<file path="src/rtl/hitegg_game_ctrl_if.sv">
// Control/status bundle between the hit-egg sequencer and its input debouncers / display drivers.
// The master side drives start/pause/hit pulses; the slave (sequencer) drives the game status.
interface hitegg_game_ctrl_if #(
  parameter int N_HOLES = 8
);
  logic               start;
  logic               pause;
  logic [N_HOLES-1:0] hit;
  logic [N_HOLES-1:0] egg;
  logic [5:0]         time_left;
  logic [7:0]         score;
  logic [1:0]         state;
  logic               tick;
  logic               over;

  modport master (
    output start, pause, hit,
    input  egg, time_left, score, state, tick, over
  );

  modport slave (
    input  start, pause, hit,
    output egg, time_left, score, state, tick, over
  );
endinterface

</file>
<file path="src/rtl/hitegg_game_ctrl.sv">
// Hit-egg game sequencer: IDLE/RUN/PAUSE/OVER FSM, seconds countdown, LFSR egg placement and scoring.
// Optional macro MISS_PENALTY_EN: a wrong-hole hit in RUN costs one point (saturating at 0).
module hitegg_game_ctrl #(
  parameter int TICK_DIV  = 1000,
  parameter int GAME_SECS = 60,
  parameter int N_HOLES   = 8,
  parameter int EGG_LIFE  = 700
) (
  input  logic            clk,
  input  logic            rst,
  hitegg_game_ctrl_if.slave bus
);

  localparam int IDX_W  = $clog2(N_HOLES);
  localparam int TICK_W = $clog2(TICK_DIV);
  localparam int EGG_W  = $clog2(EGG_LIFE);

  typedef enum logic [1:0] {
    S_IDLE  = 2'd0,
    S_RUN   = 2'd1,
    S_PAUSE = 2'd2,
    S_OVER  = 2'd3
  } state_e;

  state_e             state_q, state_d;
  logic [5:0]         time_left_q, time_left_d;
  logic [7:0]         score_q, score_d;
  logic [N_HOLES-1:0] egg_q, egg_d;
  logic [IDX_W-1:0]   hole_q, hole_d;
  logic [TICK_W-1:0]  presc_q, presc_d;
  logic [EGG_W-1:0]   egg_tmr_q, egg_tmr_d;
  logic [7:0]         lfsr_q, lfsr_d;
  logic               tick_q, tick_d;
  logic               over_q, over_d;

  logic [IDX_W-1:0]   cand_idx;
  logic [IDX_W-1:0]   respawn_idx;
  logic               hit_ok;

  function automatic logic [N_HOLES-1:0] onehot(input logic [IDX_W-1:0] idx);
    logic [N_HOLES-1:0] r;
    r      = '0;
    r[idx] = 1'b1;
    return r;
  endfunction

  function automatic logic [7:0] sat_inc(input logic [7:0] s);
    return (s == 8'hFF) ? s : s + 8'd1;
  endfunction

  function automatic logic [7:0] sat_dec(input logic [7:0] s);
    return (s == 8'h00) ? s : s - 8'd1;
  endfunction

  // A respawn never lands on the hole that was just lit
  assign cand_idx    = lfsr_q[IDX_W-1:0];
  assign respawn_idx = (cand_idx == hole_q) ? cand_idx + IDX_W'(1) : cand_idx;
  assign hit_ok      = |(bus.hit & egg_q);

  always_comb begin
    state_d     = state_q;
    time_left_d = time_left_q;
    score_d     = score_q;
    egg_d       = egg_q;
    hole_d      = hole_q;
    presc_d     = presc_q;
    egg_tmr_d   = egg_tmr_q;
    tick_d      = 1'b0;
    over_d      = over_q;
    lfsr_d      = {lfsr_q[6:0], lfsr_q[7] ^ lfsr_q[5] ^ lfsr_q[4] ^ lfsr_q[3]};

    unique case (state_q)
      S_IDLE: begin
        egg_d  = '0;
        over_d = 1'b0;
        if (bus.start) begin
          state_d     = S_RUN;
          time_left_d = 6'(GAME_SECS);
          score_d     = 8'd0;
          presc_d     = '0;
          egg_tmr_d   = '0;
          hole_d      = cand_idx;
          egg_d       = onehot(cand_idx);
        end
      end

      S_RUN: begin
        if (hit_ok) begin
          score_d = sat_inc(score_q);
`ifdef MISS_PENALTY_EN
        end else if (|bus.hit) begin
          score_d = sat_dec(score_q);
`endif
        end

        if (hit_ok || (egg_tmr_q == EGG_W'(EGG_LIFE - 1))) begin
          hole_d    = respawn_idx;
          egg_d     = onehot(respawn_idx);
          egg_tmr_d = '0;
        end else begin
          egg_tmr_d = egg_tmr_q + EGG_W'(1);
        end

        // The last second ending beats everything else in the same cycle
        if (presc_q == TICK_W'(TICK_DIV - 1)) begin
          presc_d     = '0;
          tick_d      = 1'b1;
          time_left_d = time_left_q - 6'd1;
          if (time_left_q == 6'd1) begin
            state_d = S_OVER;
            over_d  = 1'b1;
            egg_d   = '0;
          end
        end else begin
          presc_d = presc_q + TICK_W'(1);
        end

        if (bus.pause && (state_d == S_RUN)) begin
          state_d = S_PAUSE;
          egg_d   = '0;
        end
      end

      S_PAUSE: begin
        egg_d = '0;
        if (bus.pause) begin
          state_d = S_RUN;
          egg_d   = onehot(hole_q);
        end
      end

      S_OVER: begin
        egg_d       = '0;
        over_d      = 1'b1;
        time_left_d = 6'd0;
        if (bus.start) begin
          state_d     = S_IDLE;
          over_d      = 1'b0;
          time_left_d = 6'(GAME_SECS);
        end
      end

      default: state_d = S_IDLE;
    endcase
  end

  always_ff @(posedge clk or posedge rst) begin
    if (rst) begin
      state_q     <= S_IDLE;
      time_left_q <= 6'(GAME_SECS);
      score_q     <= 8'd0;
      egg_q       <= '0;
      hole_q      <= '0;
      presc_q     <= '0;
      egg_tmr_q   <= '0;
      lfsr_q      <= 8'hA5;
      tick_q      <= 1'b0;
      over_q      <= 1'b0;
    end else begin
      state_q     <= state_d;
      time_left_q <= time_left_d;
      score_q     <= score_d;
      egg_q       <= egg_d;
      hole_q      <= hole_d;
      presc_q     <= presc_d;
      egg_tmr_q   <= egg_tmr_d;
      lfsr_q      <= lfsr_d;
      tick_q      <= tick_d;
      over_q      <= over_d;
    end
  end

  assign bus.egg       = egg_q;
  assign bus.time_left = time_left_q;
  assign bus.score     = score_q;
  assign bus.state     = state_q;
  assign bus.tick      = tick_q;
  assign bus.over      = over_q;

endmodule

</file>
<file path="src/flat_wrapper.sv">
// flat-port wrapper written by rule: the top's interface ports become plain ports
module hitegg_game_ctrl_flat 
#(
  parameter int TICK_DIV  = 1000,
  parameter int GAME_SECS = 60,
  parameter int N_HOLES   = 8,
  parameter int EGG_LIFE  = 700
)
  (clk, rst, bus_start, bus_pause, bus_hit, bus_egg, bus_time_left, bus_score, bus_state, bus_tick, bus_over);
  hitegg_game_ctrl_if #(.N_HOLES(N_HOLES)) bus_i ();
  input  logic clk;
  input  logic rst;
  input wire logic [$bits(bus_i.start)-1:0] bus_start;
  input wire logic [$bits(bus_i.pause)-1:0] bus_pause;
  input wire logic [$bits(bus_i.hit)-1:0] bus_hit;
  output wire logic [$bits(bus_i.egg)-1:0] bus_egg;
  output wire logic [$bits(bus_i.time_left)-1:0] bus_time_left;
  output wire logic [$bits(bus_i.score)-1:0] bus_score;
  output wire logic [$bits(bus_i.state)-1:0] bus_state;
  output wire logic [$bits(bus_i.tick)-1:0] bus_tick;
  output wire logic [$bits(bus_i.over)-1:0] bus_over;
  assign bus_i.start = bus_start;
  assign bus_i.pause = bus_pause;
  assign bus_i.hit = bus_hit;
  assign bus_egg = bus_i.egg;
  assign bus_time_left = bus_i.time_left;
  assign bus_score = bus_i.score;
  assign bus_state = bus_i.state;
  assign bus_tick = bus_i.tick;
  assign bus_over = bus_i.over;
  hitegg_game_ctrl #(.TICK_DIV(TICK_DIV), .GAME_SECS(GAME_SECS), .N_HOLES(N_HOLES), .EGG_LIFE(EGG_LIFE)) u_core (.clk(clk), .rst(rst), .bus(bus_i));
endmodule
</file>
<file path="config.mk">
export PLATFORM = ihp-sg13g2
export DESIGN_NAME = hitegg_game_ctrl_flat
export DESIGN_NICKNAME = d
export VERILOG_FILES = /design/src/rtl/hitegg_game_ctrl_if.sv /design/src/rtl/hitegg_game_ctrl.sv /design/src/flat_wrapper.sv
export SDC_FILE = /design/constraint.sdc
export NUM_CORES = 1
export LEC_CHECK = 0
export BUFFER_PORTS_ARGS = -buffer_cell sg13g2_buf_4
export CAP_MARGIN = 40
export CORE_MARGIN = 24
export CORE_UTILIZATION = 35
export CTS_BUF_LIST = sg13g2_buf_4 sg13g2_buf_8 sg13g2_buf_16
export DETAILED_ROUTE_END_ITERATION = 10
export GPL_TIMING_DRIVEN = 0
export PLACE_DENSITY = 0.59
export SETUP_SLACK_MARGIN = 0.4
export SLEW_MARGIN = 20
export SYNTH_ARGS = -nofsm -noshare
export SYNTH_HDL_FRONTEND = slang
export SYNTH_SLANG_ARGS = --single-unit
</file>
<file path="constraint.sdc">
create_clock -name clk -period 1.8 [get_ports clk]
set_clock_uncertainty 0.05 [all_clocks]
set_input_delay 0.09 -clock clk [delete_from_list [all_inputs] [get_ports clk]]
set_output_delay 0.09 -clock clk [all_outputs]
set_load 0.01 [all_outputs]
</file>
==> results of run 1 <==
-- through the flow --
stage	std cells	area, sq um	hold WS, ps	power [W]	worst slack (ps)
6_report	510	7900	120	0.00571	462
5_1_grt	510	7900	143	0.00600	352
4_1_cts	497	7710	114	0.00562	403
3_5_place_dp	465	6780	159	0.00364	26.5
3_3_place_gp	437	6580	159	0.00353	-44.7
2_1_floorplan	400	6040	152	0.00304	453
-- worst paths after layout --
path                                      to  slack, ps  cells after the start
max in group asynchronous   u_core.hole_q[1]        760                      6
setup / recovery           u_core.bus.egg[6]        460                      7
setup reg to reg           u_core.bus.egg[6]        460                      7
hold / removal             u_core.bus.egg[2]        120                      7
hold reg to reg             u_core.lfsr_q[7]        170                      1
min in group asynchronous   u_core.lfsr_q[6]        370                      4
-- cells in the mapped netlist --
| master | n | area [sq um] |
|---|---|---|
| xor2_1 | 8 | 116 |
| nor3_2 | 1 | 16.3 |
| nor2_1 | 36 | 261 |
| a21o_1 | 11 | 140 |
| a221oi_1 | 5 | 72.6 |
| o21ai_1 | 33 | 299 |
| nand4_1 | 16 | 174 |
| buf_1 | 16 | 116 |
| nand3b_1 | 3 | 38.1 |
| buf_2 | 2 | 18.1 |
| or2_1 | 4 | 36.3 |
| nor2b_2 | 1 | 12.7 |
| and2_1 | 11 | 99.8 |
| nor4_1 | 12 | 131 |
| nand2_1 | 33 | 240 |
| mux2_1 | 4 | 72.6 |
| nor3_1 | 13 | 118 |
| buf_8 | 1 | 23.6 |
| xnor2_1 | 6 | 87.1 |
| and3_1 | 7 | 88.9 |
| a22oi_1 | 18 | 195 |
| dfrbpq_1 | 57 | 2790 |
| a21oi_2 | 1 | 14.5 |
| nand2b_1 | 4 | 36.3 |
| inv_1 | 28 | 152 |
| nand3_1 | 37 | 336 |
| or4_1 | 3 | 43.5 |
| a21oi_1 | 15 | 136 |
| buf_4 | 1 | 14.5 |
| and4_1 | 6 | 87.1 |
| or3_1 | 2 | 25.4 |
| nor2b_1 | 5 | 45.4 |
-- layout by cell type (no fill, tap or decap), types with 3 or more instances in the layout --
cell type and n:
buf_2 13, mux2_1 4, a21o_1 11, and3_1 7, nand4_1 16, nand3_1 37
nor4_1 9, dfrbpq_1 51, o21ai_1 33, or4_1 3, nor2b_1 4, dfrbpq_2 6
nand2_1 31, nor2_2 3, nor2_1 33, a221oi_1 5, buf_8 4, or2_1 4
buf_4 42, and2_1 11, buf_16 16, xnor2_1 6, xor2_1 8, nor3_1 13
buf_1 45, dlygate4sd3_1 3, nor4_2 3, nand3b_1 3, inv_1 35, nand2b_1 4
and4_1 5, a21oi_1 15, a22oi_1 18
-- metal layers --
metal	GRT usage [%]	vias to the layer above	share of wire (%)	wire, um
Metal5	0	-	0	0
Metal3	9.72	98	45	6210
Metal1	-	1700	-	-
Metal4	0.171	0	3.6	497
Metal2	14.8	1579	52	7130
-- power by group --
| group | internal (W) | switching (W) |
|---|---|---|
| logic | 0.000702 | 0.000944 |
| clock network | 0.00137 | 0.000513 |
| registers | 0.00202 | 0.000164 |
| total | 0.00409 | 0.00162 |
-- what timing repair did --
item                                    CTS  global route
pin swaps                                 1            10
setup buffers                             5            13
hold buffers                              3             0
hold endpoints to repair                 12             0
gates resized for setup                  17            21
endpoints found under the setup margin   25            26
-- cells by family after synthesis --
group                  count (synthesis)  share of synthesized area, %
AO/OA/AOI/OAI                         83                          14.2
XOR/XNOR                              14                          3.36
buffers and inverters                 48                          5.38
flip-flops                            57                          46.2
multiplexers                           4                          1.20
AND/OR/NAND/NOR                      194                          29.6
-- sequential cells by signal, summed over array words and instances, names as in the netlist, 2 cells and up --
signal and count:
u_core.presc_q 10, u_core.bus.state 2, u_core.bus.egg 8, u_core.egg_tmr_q 10, u_core.lfsr_q 8, u_core.bus.score 8
u_core.bus.time_left 6, u_core.hole_q 3
-- layout make-up --
class | instances | area (sq um)
sequential | 57 | 2800
inverter | 28 | 152
clock buffer | 17 | 740
fill | 1003 | 8940
multi-input combinational | 295 | 2980
timing repair buffer | 86 | 1010
buffer | 20 | 178
clock inverter | 7 | 38.1
-- worst max-delay path: stages (launching register included) --
cell	delay, ps
dfrbpq_2	210
nand3_1	130
or4_1	230
buf_4	100
a221oi_1	220
buf_2	140
nand2_1	50
o21ai_1	80
==> results.yml, run 1 <==
sta:
  fmax_mhz: 747
  slew_violations: 0
  hold_viol_final: 0
  drv_fanout: 1
  min_period_over_period_pct: 74.3
  tightest_slew_ps: 335
  rsz0062_at_grt: "true"
  setup_tns_ps: 0
  setup_viol: 0
  fin_crit_ps: 1340
  slew_headroom_pct: 86.6
floorplanning:
  start_util_pct: 35.9
  dieArea_sq_mm: 0.0322
  nWellTaps: 0
  placementRows: 34
  core_sq_mm: 0.0168
  ioPinCount: 38
  fp.dieH_um: 179
  dieWidth_um: 179
pwr:
  peakVddDrop_v: 0.0122
  power_density_mw_per_mm2: 723
  p_leak_nw: 613
detailed_routing:
  drtIter0Drc: 199
  drt_first_pass_iters: 4
  wl_per_cell_um: 27.1
  drc: 0
  ant_nets: 0
  wl_um: 13800
  post_drt_via_cell_ratio: 6.62
  vias: 3377
synth:
  syn_inst: 400
  avgSynthCellArea_sq_um: 15.1
  ys_types: 32
  syn_nets: 412
  ys_seq_elements: 57
  syn_area_sq_mm: 0.00604
  ys_seq_area_share_pct: 46.2
  ys_warn_count: 1
min_path:
  hp-class: "input pin to register"
  hp-start: "bus_hit[2]"
global_routing:
  grt_max_degree: 17
  grt_pass1_vias: 3351
  grt_use_total_pct: 6.03
  overflow: 0
  grt_pass1_wl_um: 21700
  grt_antenna_before_repair: 0
placement:
  io_buffer_count: 37
  hpwl_um: 10300
  place_congestion: 0.487
clock_network:
  cts.sink_count: 57
  cts_buffers: 17
  cts_max_level: 4
  clk_latency_ps: 460
  cts_tree: "done"
  cts_root_buffer: "buf_4"
  clockBufferDepth: 2
  clkTransAtPathRegs_ps: 30
setup_path:
  start_kind: "register"
  arrival_ps: 1620
  timing.rr.start: "u_core.egg_tmr_q[4]"
  setup.worst_path.class: "register to register"
  endpoint_kind: "register"
  crit_fanout: 6
  cp-startpoint: "u_core.egg_tmr_q[4]"
  cp_data_required_time_ps: 2080
flow_run:
  maxCapViolations: 0
status:
  violations: "max-fanout violations"
  status: "complete, but fails checks"
layout:
  num_antenna_cells: 0
  fin_util_pct: 46.9
  final_nets: 517
  layout-drive-gt1-share_pct: 18.4
  area_growth_pct: 30.7
Note: power is estimated with default switching activity, not from simulation.
==> run 2: changes to the inputs <==
==> constraint.sdc (replaced) <==
create_clock -name clk -period 1.3 [get_ports clk]
set_clock_uncertainty 0.05 [all_clocks]
set_input_delay 0.065 -clock clk [delete_from_list [all_inputs] [get_ports clk]]
set_output_delay 0.065 -clock clk [all_outputs]
set_load 0.01 [all_outputs]
==> run 2 against run 1 <==
Effect of this change: the flow still finishes with violations (max-fanout violations); clock power grew 40%; setup slack lost 450 ps; die area unchanged; highest routed layer unchanged; sequential cell count unchanged; sequential share of layout area down 5.9 points; final cell count increased by 20%; critical endpoint is now u_core.hole_q[2]; first-iteration DRC count grew 28%.
==> results.yml, run 2 (synthesized netlist as in run 1, its figures left out) <==
status:
  status: "complete, but fails checks"
  violations: "max-fanout violations"
layout:
  fin_area_sq_mm: 0.00969
  area_growth_pct: 60.4
  top_regs: "u_core.egg_tmr_q: 10 flops, u_core.presc_q: 10 flops"
  num_antenna_cells: 0
  fillers: 902
  layout-drive-gt1-share_pct: 34.7
  final_nets: 612
  final_cell_mix: "buf_1, buf_8, dfrbpq_2"
  final_common_cell: "buf_1"
clock_network:
  cts.sink_count: 57
  clk_latency_ps: 460
  cts_buffers: 17
  clockBufferDepth: 2
  clkTransAtPathRegs_ps: 30
  cts_tree: "done"
  cts_max_level: 4
  cts_root_buffer: "buf_4"
pwr:
  p_sw_share_pct: 27.8
  power_frac_clock_pct: 28.1
  p_sw_w: 0.00261
  pwr-share-seq_pct: 32.5
  comb_power_share_pct: 39.4
  power_density_mw_per_mm2: 968
  peakVddDrop_v: 0.0156
  p_leak_nw: 539
  p_int_w: 0.00677
detailed_routing:
  ant_nets: 0
  vias: 3752
  wl_per_cell_um: 25.5
  drt-metal2-wl_um: 8700
  drt_first_pass_iters: 4
  drc: 0
  wl_um: 15700
  drtIter0Drc: 255
  metal3WireLength_um: 6230
  post_drt_via_cell_ratio: 6.12
  wl_metal4_um: 734
global_routing:
  grt_pass1_vias: 3600
  grt_antenna_before_repair: 0
  grt_pass1_wl_um: 24100
  grt_use_total_pct: 6.64
  overflow: 0
  grt_max_degree: 17
sta:
  rsz0062_at_grt: "true"
  hold_viol_final: 0
  setup_viol: 0
  tightest_slew_ps: 350
  fin_ws_ps: 13.7
  fmax_mhz: 777
  fin_hold_ws_ps: 106
  slew_violations: 0
  setup_tns_ps: 0
  slew_headroom_pct: 86.0
  fin_crit_ps: 1290
  min_period_over_period_pct: 98.9
  drv_fanout: 1
setup_path:
  crit_fanout: 5
  timing.rr.start: "u_core.bus.state[0]"
  endpoint_kind: "register"
  ff2ff_path_depth: 13
  start_kind: "register"
  r2r_end: "u_core.hole_q[2]"
  cp_data_required_time_ps: 1590
  setup.worst_path.class: "register to register"
  r2r_slack_ps: 10
  arrival_ps: 1570
floorplanning:
  ioPinCount: 38
  start_util_pct: 35.9
  nWellTaps: 0
  dieArea_sq_mm: 0.0322
  placementRows: 34
  core_sq_mm: 0.0168
  fp.dieH_um: 179
  dieWidth_um: 179
placement:
  place_congestion: 0.498
  hpwl_um: 10400
  io_buffer_count: 37
  place_ws_ps: -359
  dpl_cell_area_sq_mm: 0.00698
flow_run:
  maxCapViolations: 0
min_path:
  hp-class: "input pin to async pin"
==> run 2: cell count changes in the layout (fill, tap and decap cells not counted), moves of 12 or more <==
cell / delta
buf_8: +49
dfrbpq_1: -34
buf_1: +48
buf_4: -16
buf_2: +12
dfrbpq_2: +34
==> run 2: what timing repair did <==
| item | 4_1_cts | 5_1_grt |
|---|---|---|
| gates resized for setup | 104 | 63 |
| hold buffers | 3 | 0 |
| endpoints found under the setup margin | 66 | 73 |
| endpoints found under the hold margin | 16 | 0 |
| gates cloned | 0 | 0 |
| pin swaps | 54 | 47 |
| setup buffers | 85 | 28 |
==> run 2: how the worst max path moves through the flow <==
| stage | startpoint | end | depth (start not counted) | slack (ps) |
|---|---|---|---|---|
| 6_report | u_core.bus.state[0] | u_core.hole_q[2] | 13 | 10 |
| 5_1_grt | u_core.presc_q[7] | u_core.bus.egg[6] | 7 | -40 |
| 4_1_cts | u_core.bus.egg[1] | u_core.egg_tmr_q[4] | 8 | 40 |
| 3_5_place_dp | u_core.bus.state[0] | u_core.bus.egg[4] | 10 | -360 |
| 3_3_place_gp | u_core.egg_tmr_q[4] | u_core.bus.egg[7] | 6 | -70 |
| 2_1_floorplan | u_core.egg_tmr_q[4] | u_core.bus.egg[7] | 6 | 110 |
==> run 2: worst max-delay path: stages, from the launching register on <==
cell      delay, ps
dfrbpq_2        200
buf_8            80
buf_16           70
nor2b_2          80
buf_1            70
buf_1            70
buf_1            70
buf_2            70
buf_2            70
buf_1            70
buf_1            60
buf_2            70
a22oi_1          80
nand2_1          60
==> run 2: layout make-up <==
| class | instances | area [sq um] | share of cell area, % |
|---|---|---|---|
| Clock inverter | 15 | 81.6 | 0.843 |
| Buffer | 20 | 323 | 3.33 |
| Sequential cell | 57 | 2860 | 29.6 |
| Multi-Input combinational cell | 295 | 3180 | 32.8 |
| Clock buffer | 17 | 740 | 7.64 |
| Inverter | 28 | 169 | 1.74 |
| Timing Repair Buffer | 181 | 2330 | 24.1 |
==> run 2: routing by layer <==
| metal | track usage, % | share of wire [%] |
|---|---|---|
| Metal5 | 0 | 0 |
| Metal4 | 0.157 | 4.7 |
| Metal2 | 18.1 | 56 |
| Metal3 | 9.33 | 40 |
==> run 2: power by group through the flow <==
| stage | clock [W] | sequential [W] | combinational, W |
|---|---|---|---|
| 6_report | 0.00264 | 0.00305 | 0.00369 |
| 5_1_grt | 0.00279 | 0.00308 | 0.00398 |
| 4_1_cts | 0.00268 | 0.00305 | 0.00319 |
| 3_5_place_dp | 0 | 0.00307 | 0.00216 |
| 3_3_place_gp | 0 | 0.00306 | 0.00201 |
| 2_1_floorplan | 0 | 0.00303 | 0.00137 |
==> run 2: per-stage QoR <==
stage	std cells	total power (W)	utilization (%)
final	613	0.00938	57.5
after global routing	613	0.00985	57.5
after CTS	585	0.00892	53.9
after detailed placement	465	0.00523	41.5
after global placement	437	0.00507	40.3
after floorplan	400	0.00440	-
==> run 3: changes to the inputs <==
--- a/config.mk
+++ b/config.mk
@@ -11,7 +11,6 @@
 export CORE_UTILIZATION = 35
 export CTS_BUF_LIST = sg13g2_buf_4 sg13g2_buf_8 sg13g2_buf_16
 export DETAILED_ROUTE_END_ITERATION = 10
-export GPL_TIMING_DRIVEN = 0
 export PLACE_DENSITY = 0.59
 export SETUP_SLACK_MARGIN = 0.4
 export SLEW_MARGIN = 20
==> run 3 against run 2 <==
Effect of this change: the run still ends with max-fanout violations unresolved; sequential cell count unchanged; sequential share of layout area increased by 1.8 points; power decreased by 8.0%; core utilization decreased by 3.3 points; largest power group is now sequential cells.
==> results.yml, run 3 (synthesized netlist as in run 1, its figures left out) <==
global_routing:
  grt_use_total_pct: 6.01
  overflow: 0
  grt_pass1_wl_um: 22100
  grt_antenna_before_repair: 0
  grt_max_degree: 17
  grt_pass1_vias: 3508
floorplanning:
  start_util_pct: 35.9
  placementRows: 34
  ioPinCount: 38
  core_sq_mm: 0.0168
  dieWidth_um: 179
  nWellTaps: 0
  dieArea_sq_mm: 0.0322
  fp.dieH_um: 179
layout:
  fillers: 926
  final_cell_mix: "buf_1, buf_8, dfrbpq_2"
  layout-drive-gt1-share_pct: 32.9
  final_nets: 573
  num_antenna_cells: 0
  fin_util_pct: 54.2
  top_regs: "u_core.egg_tmr_q: 10 flops, u_core.presc_q: 10 flops"
  area_growth_pct: 51.2
  final_common_cell: "buf_1"
setup_path:
  ff2ff_path_depth: 6
  start_kind: "register"
  path_cells: "or2_1, or4_1, a221oi_1, buf_2, nand4_1, nand4_1"
  r2r_slack_ps: 90
  crit_top_cell: "nand4_1"
  slowest_stage: "or4_1"
  worst-path-buf-inv: 1
  endpoint_kind: "register"
  arrival_ps: 1500
  r2r_end: "u_core.bus.egg[7]"
  setup.worst_path.class: "register to register"
  crit_fanout: 4
  timing.rr.start: "u_core.egg_tmr_q[8]"
  worst_path_largest_cell_delay_ps: 250
  critPathTopFamily: "simple AND/OR/NAND/NOR gates"
  cp_data_required_time_ps: 1590
placement:
  hpwl_um: 10000
  io_buffer_count: 37
  place_ws_ps: -80.9
  place_congestion: 0.497
status:
  violations: "max-fanout violations"
  status: "complete, but fails checks"
sta:
  setup_viol: 0
  rsz0062_at_grt: "true"
  slew_headroom_pct: 86.9
  hold_viol_final: 0
  min_period_over_period_pct: 93.2
  fmax_mhz: 826
  slew_violations: 0
  fin_crit_ps: 1210
  setup_tns_ps: 0
  fin_ws_ps: 88.7
  drv_fanout: 1
  tightest_slew_ps: 329
clock_network:
  cts_max_level: 4
  clkTransAtPathRegs_ps: 30
  cts_root_buffer: "buf_4"
  clockBufferDepth: 2
  clk_latency_ps: 460
  cts_buffers: 17
  cts.sink_count: 57
  cts_tree: "done"
pwr:
  power_density_mw_per_mm2: 945
  peakVddDrop_v: 0.0104
  p_leak_nw: 567
  power_w: 0.00863
detailed_routing:
  metal3WireLength_um: 5790
  ant_nets: 0
  drtIter0Drc: 251
  drt_first_pass_iters: 4
  post_drt_via_cell_ratio: 6.31
  wl_per_cell_um: 24.9
  wl_um: 14300
  vias: 3620
  wl_metal4_um: 669
  drc: 0
  drt-metal2-wl_um: 7830
min_path:
  holdPathEnd: "u_core.egg_tmr_q[0]"
  hp-start: "bus_hit[6]"
  whs_path_depth: 6
  hp-class: "input pin to register"
flow_run:
  maxCapViolations: 0
run 3: cell types whose count changed in the layout (fill, tap and decap cells not counted), moves of 3 or more:
cell,before,now
and4_2,1,4
nor2_1,24,28
buf_1,93,73
inv_2,6,3
buf_8,53,40
and4_1,5,2
buf_4,26,17
nor2_2,12,8
nor3_1,5,9
nor3_2,9,5
run 3: metrics by stage:
stage | cells | area, sq um | hold slack [ps]
after floorplan | 400 | 6240 | 152
after global placement | 473 | 6930 | 160
after detailed placement | 473 | 6930 | 161
after CTS | 560 | 8650 | 59.0
after global routing | 574 | 9130 | 92.3
final | 574 | 9130 | 88.2
run 3: repair_timing:
action	4_1_cts	5_1_grt
resized for setup	85	54
hold buffers	3	0
setup buffers	52	14
setup endpoints to repair	66	73
pin swaps	58	29
endpoints found under the hold margin	35	0
run 3: layout make-up:
cell class              instances  area (sq um)  area share (%)
flip-flops and latches         57          2860            31.4
clock inverters                15          81.6           0.894
clock buffers                  17           740            8.10
repair buffers                162          2140            23.4
multi-input cells             295          3140            34.4
inverters                      28           169            1.85
run 3: how the worst max path moves through the flow:
stage / start / to / slack, ps / cells past startpoint
global placement: u_core.bus.egg[0] / u_core.egg_tmr_q[9] / -30 / 6
global route: u_core.bus.egg[3] / u_core.egg_tmr_q[9] / -10 / 7
finish: u_core.egg_tmr_q[8] / u_core.bus.egg[7] / 90 / 6
CTS: u_core.egg_tmr_q[8] / u_core.bus.egg[7] / 90 / 6
detailed placement: u_core.bus.egg[0] / u_core.egg_tmr_q[6] / -80 / 6
floorplan: u_core.egg_tmr_q[4] / u_core.bus.egg[7] / 110 / 6
run 3: per-layer routing:
layer   track usage [%]  vias to the layer above  part of all wire (%)
Metal1                -                     1818                     -
Metal2             15.9                     1661                    55
Metal3             8.93                      141                    41
Metal4           0.0569                        0                   4.7
Metal5                0                        -                     0
run 3: tightest hold or removal path: cells and delay by family:
kind                   cells  cell delay (ps)
AND/OR/NAND/NOR            2              190
AO/OA/AOI/OAI              2              130
buffers and inverters      2              170
run 3: power breakdown:
group          switching, W  internal (W)
combinational       0.00140       0.00152
sequential         0.000249       0.00283
clock              0.000716       0.00191
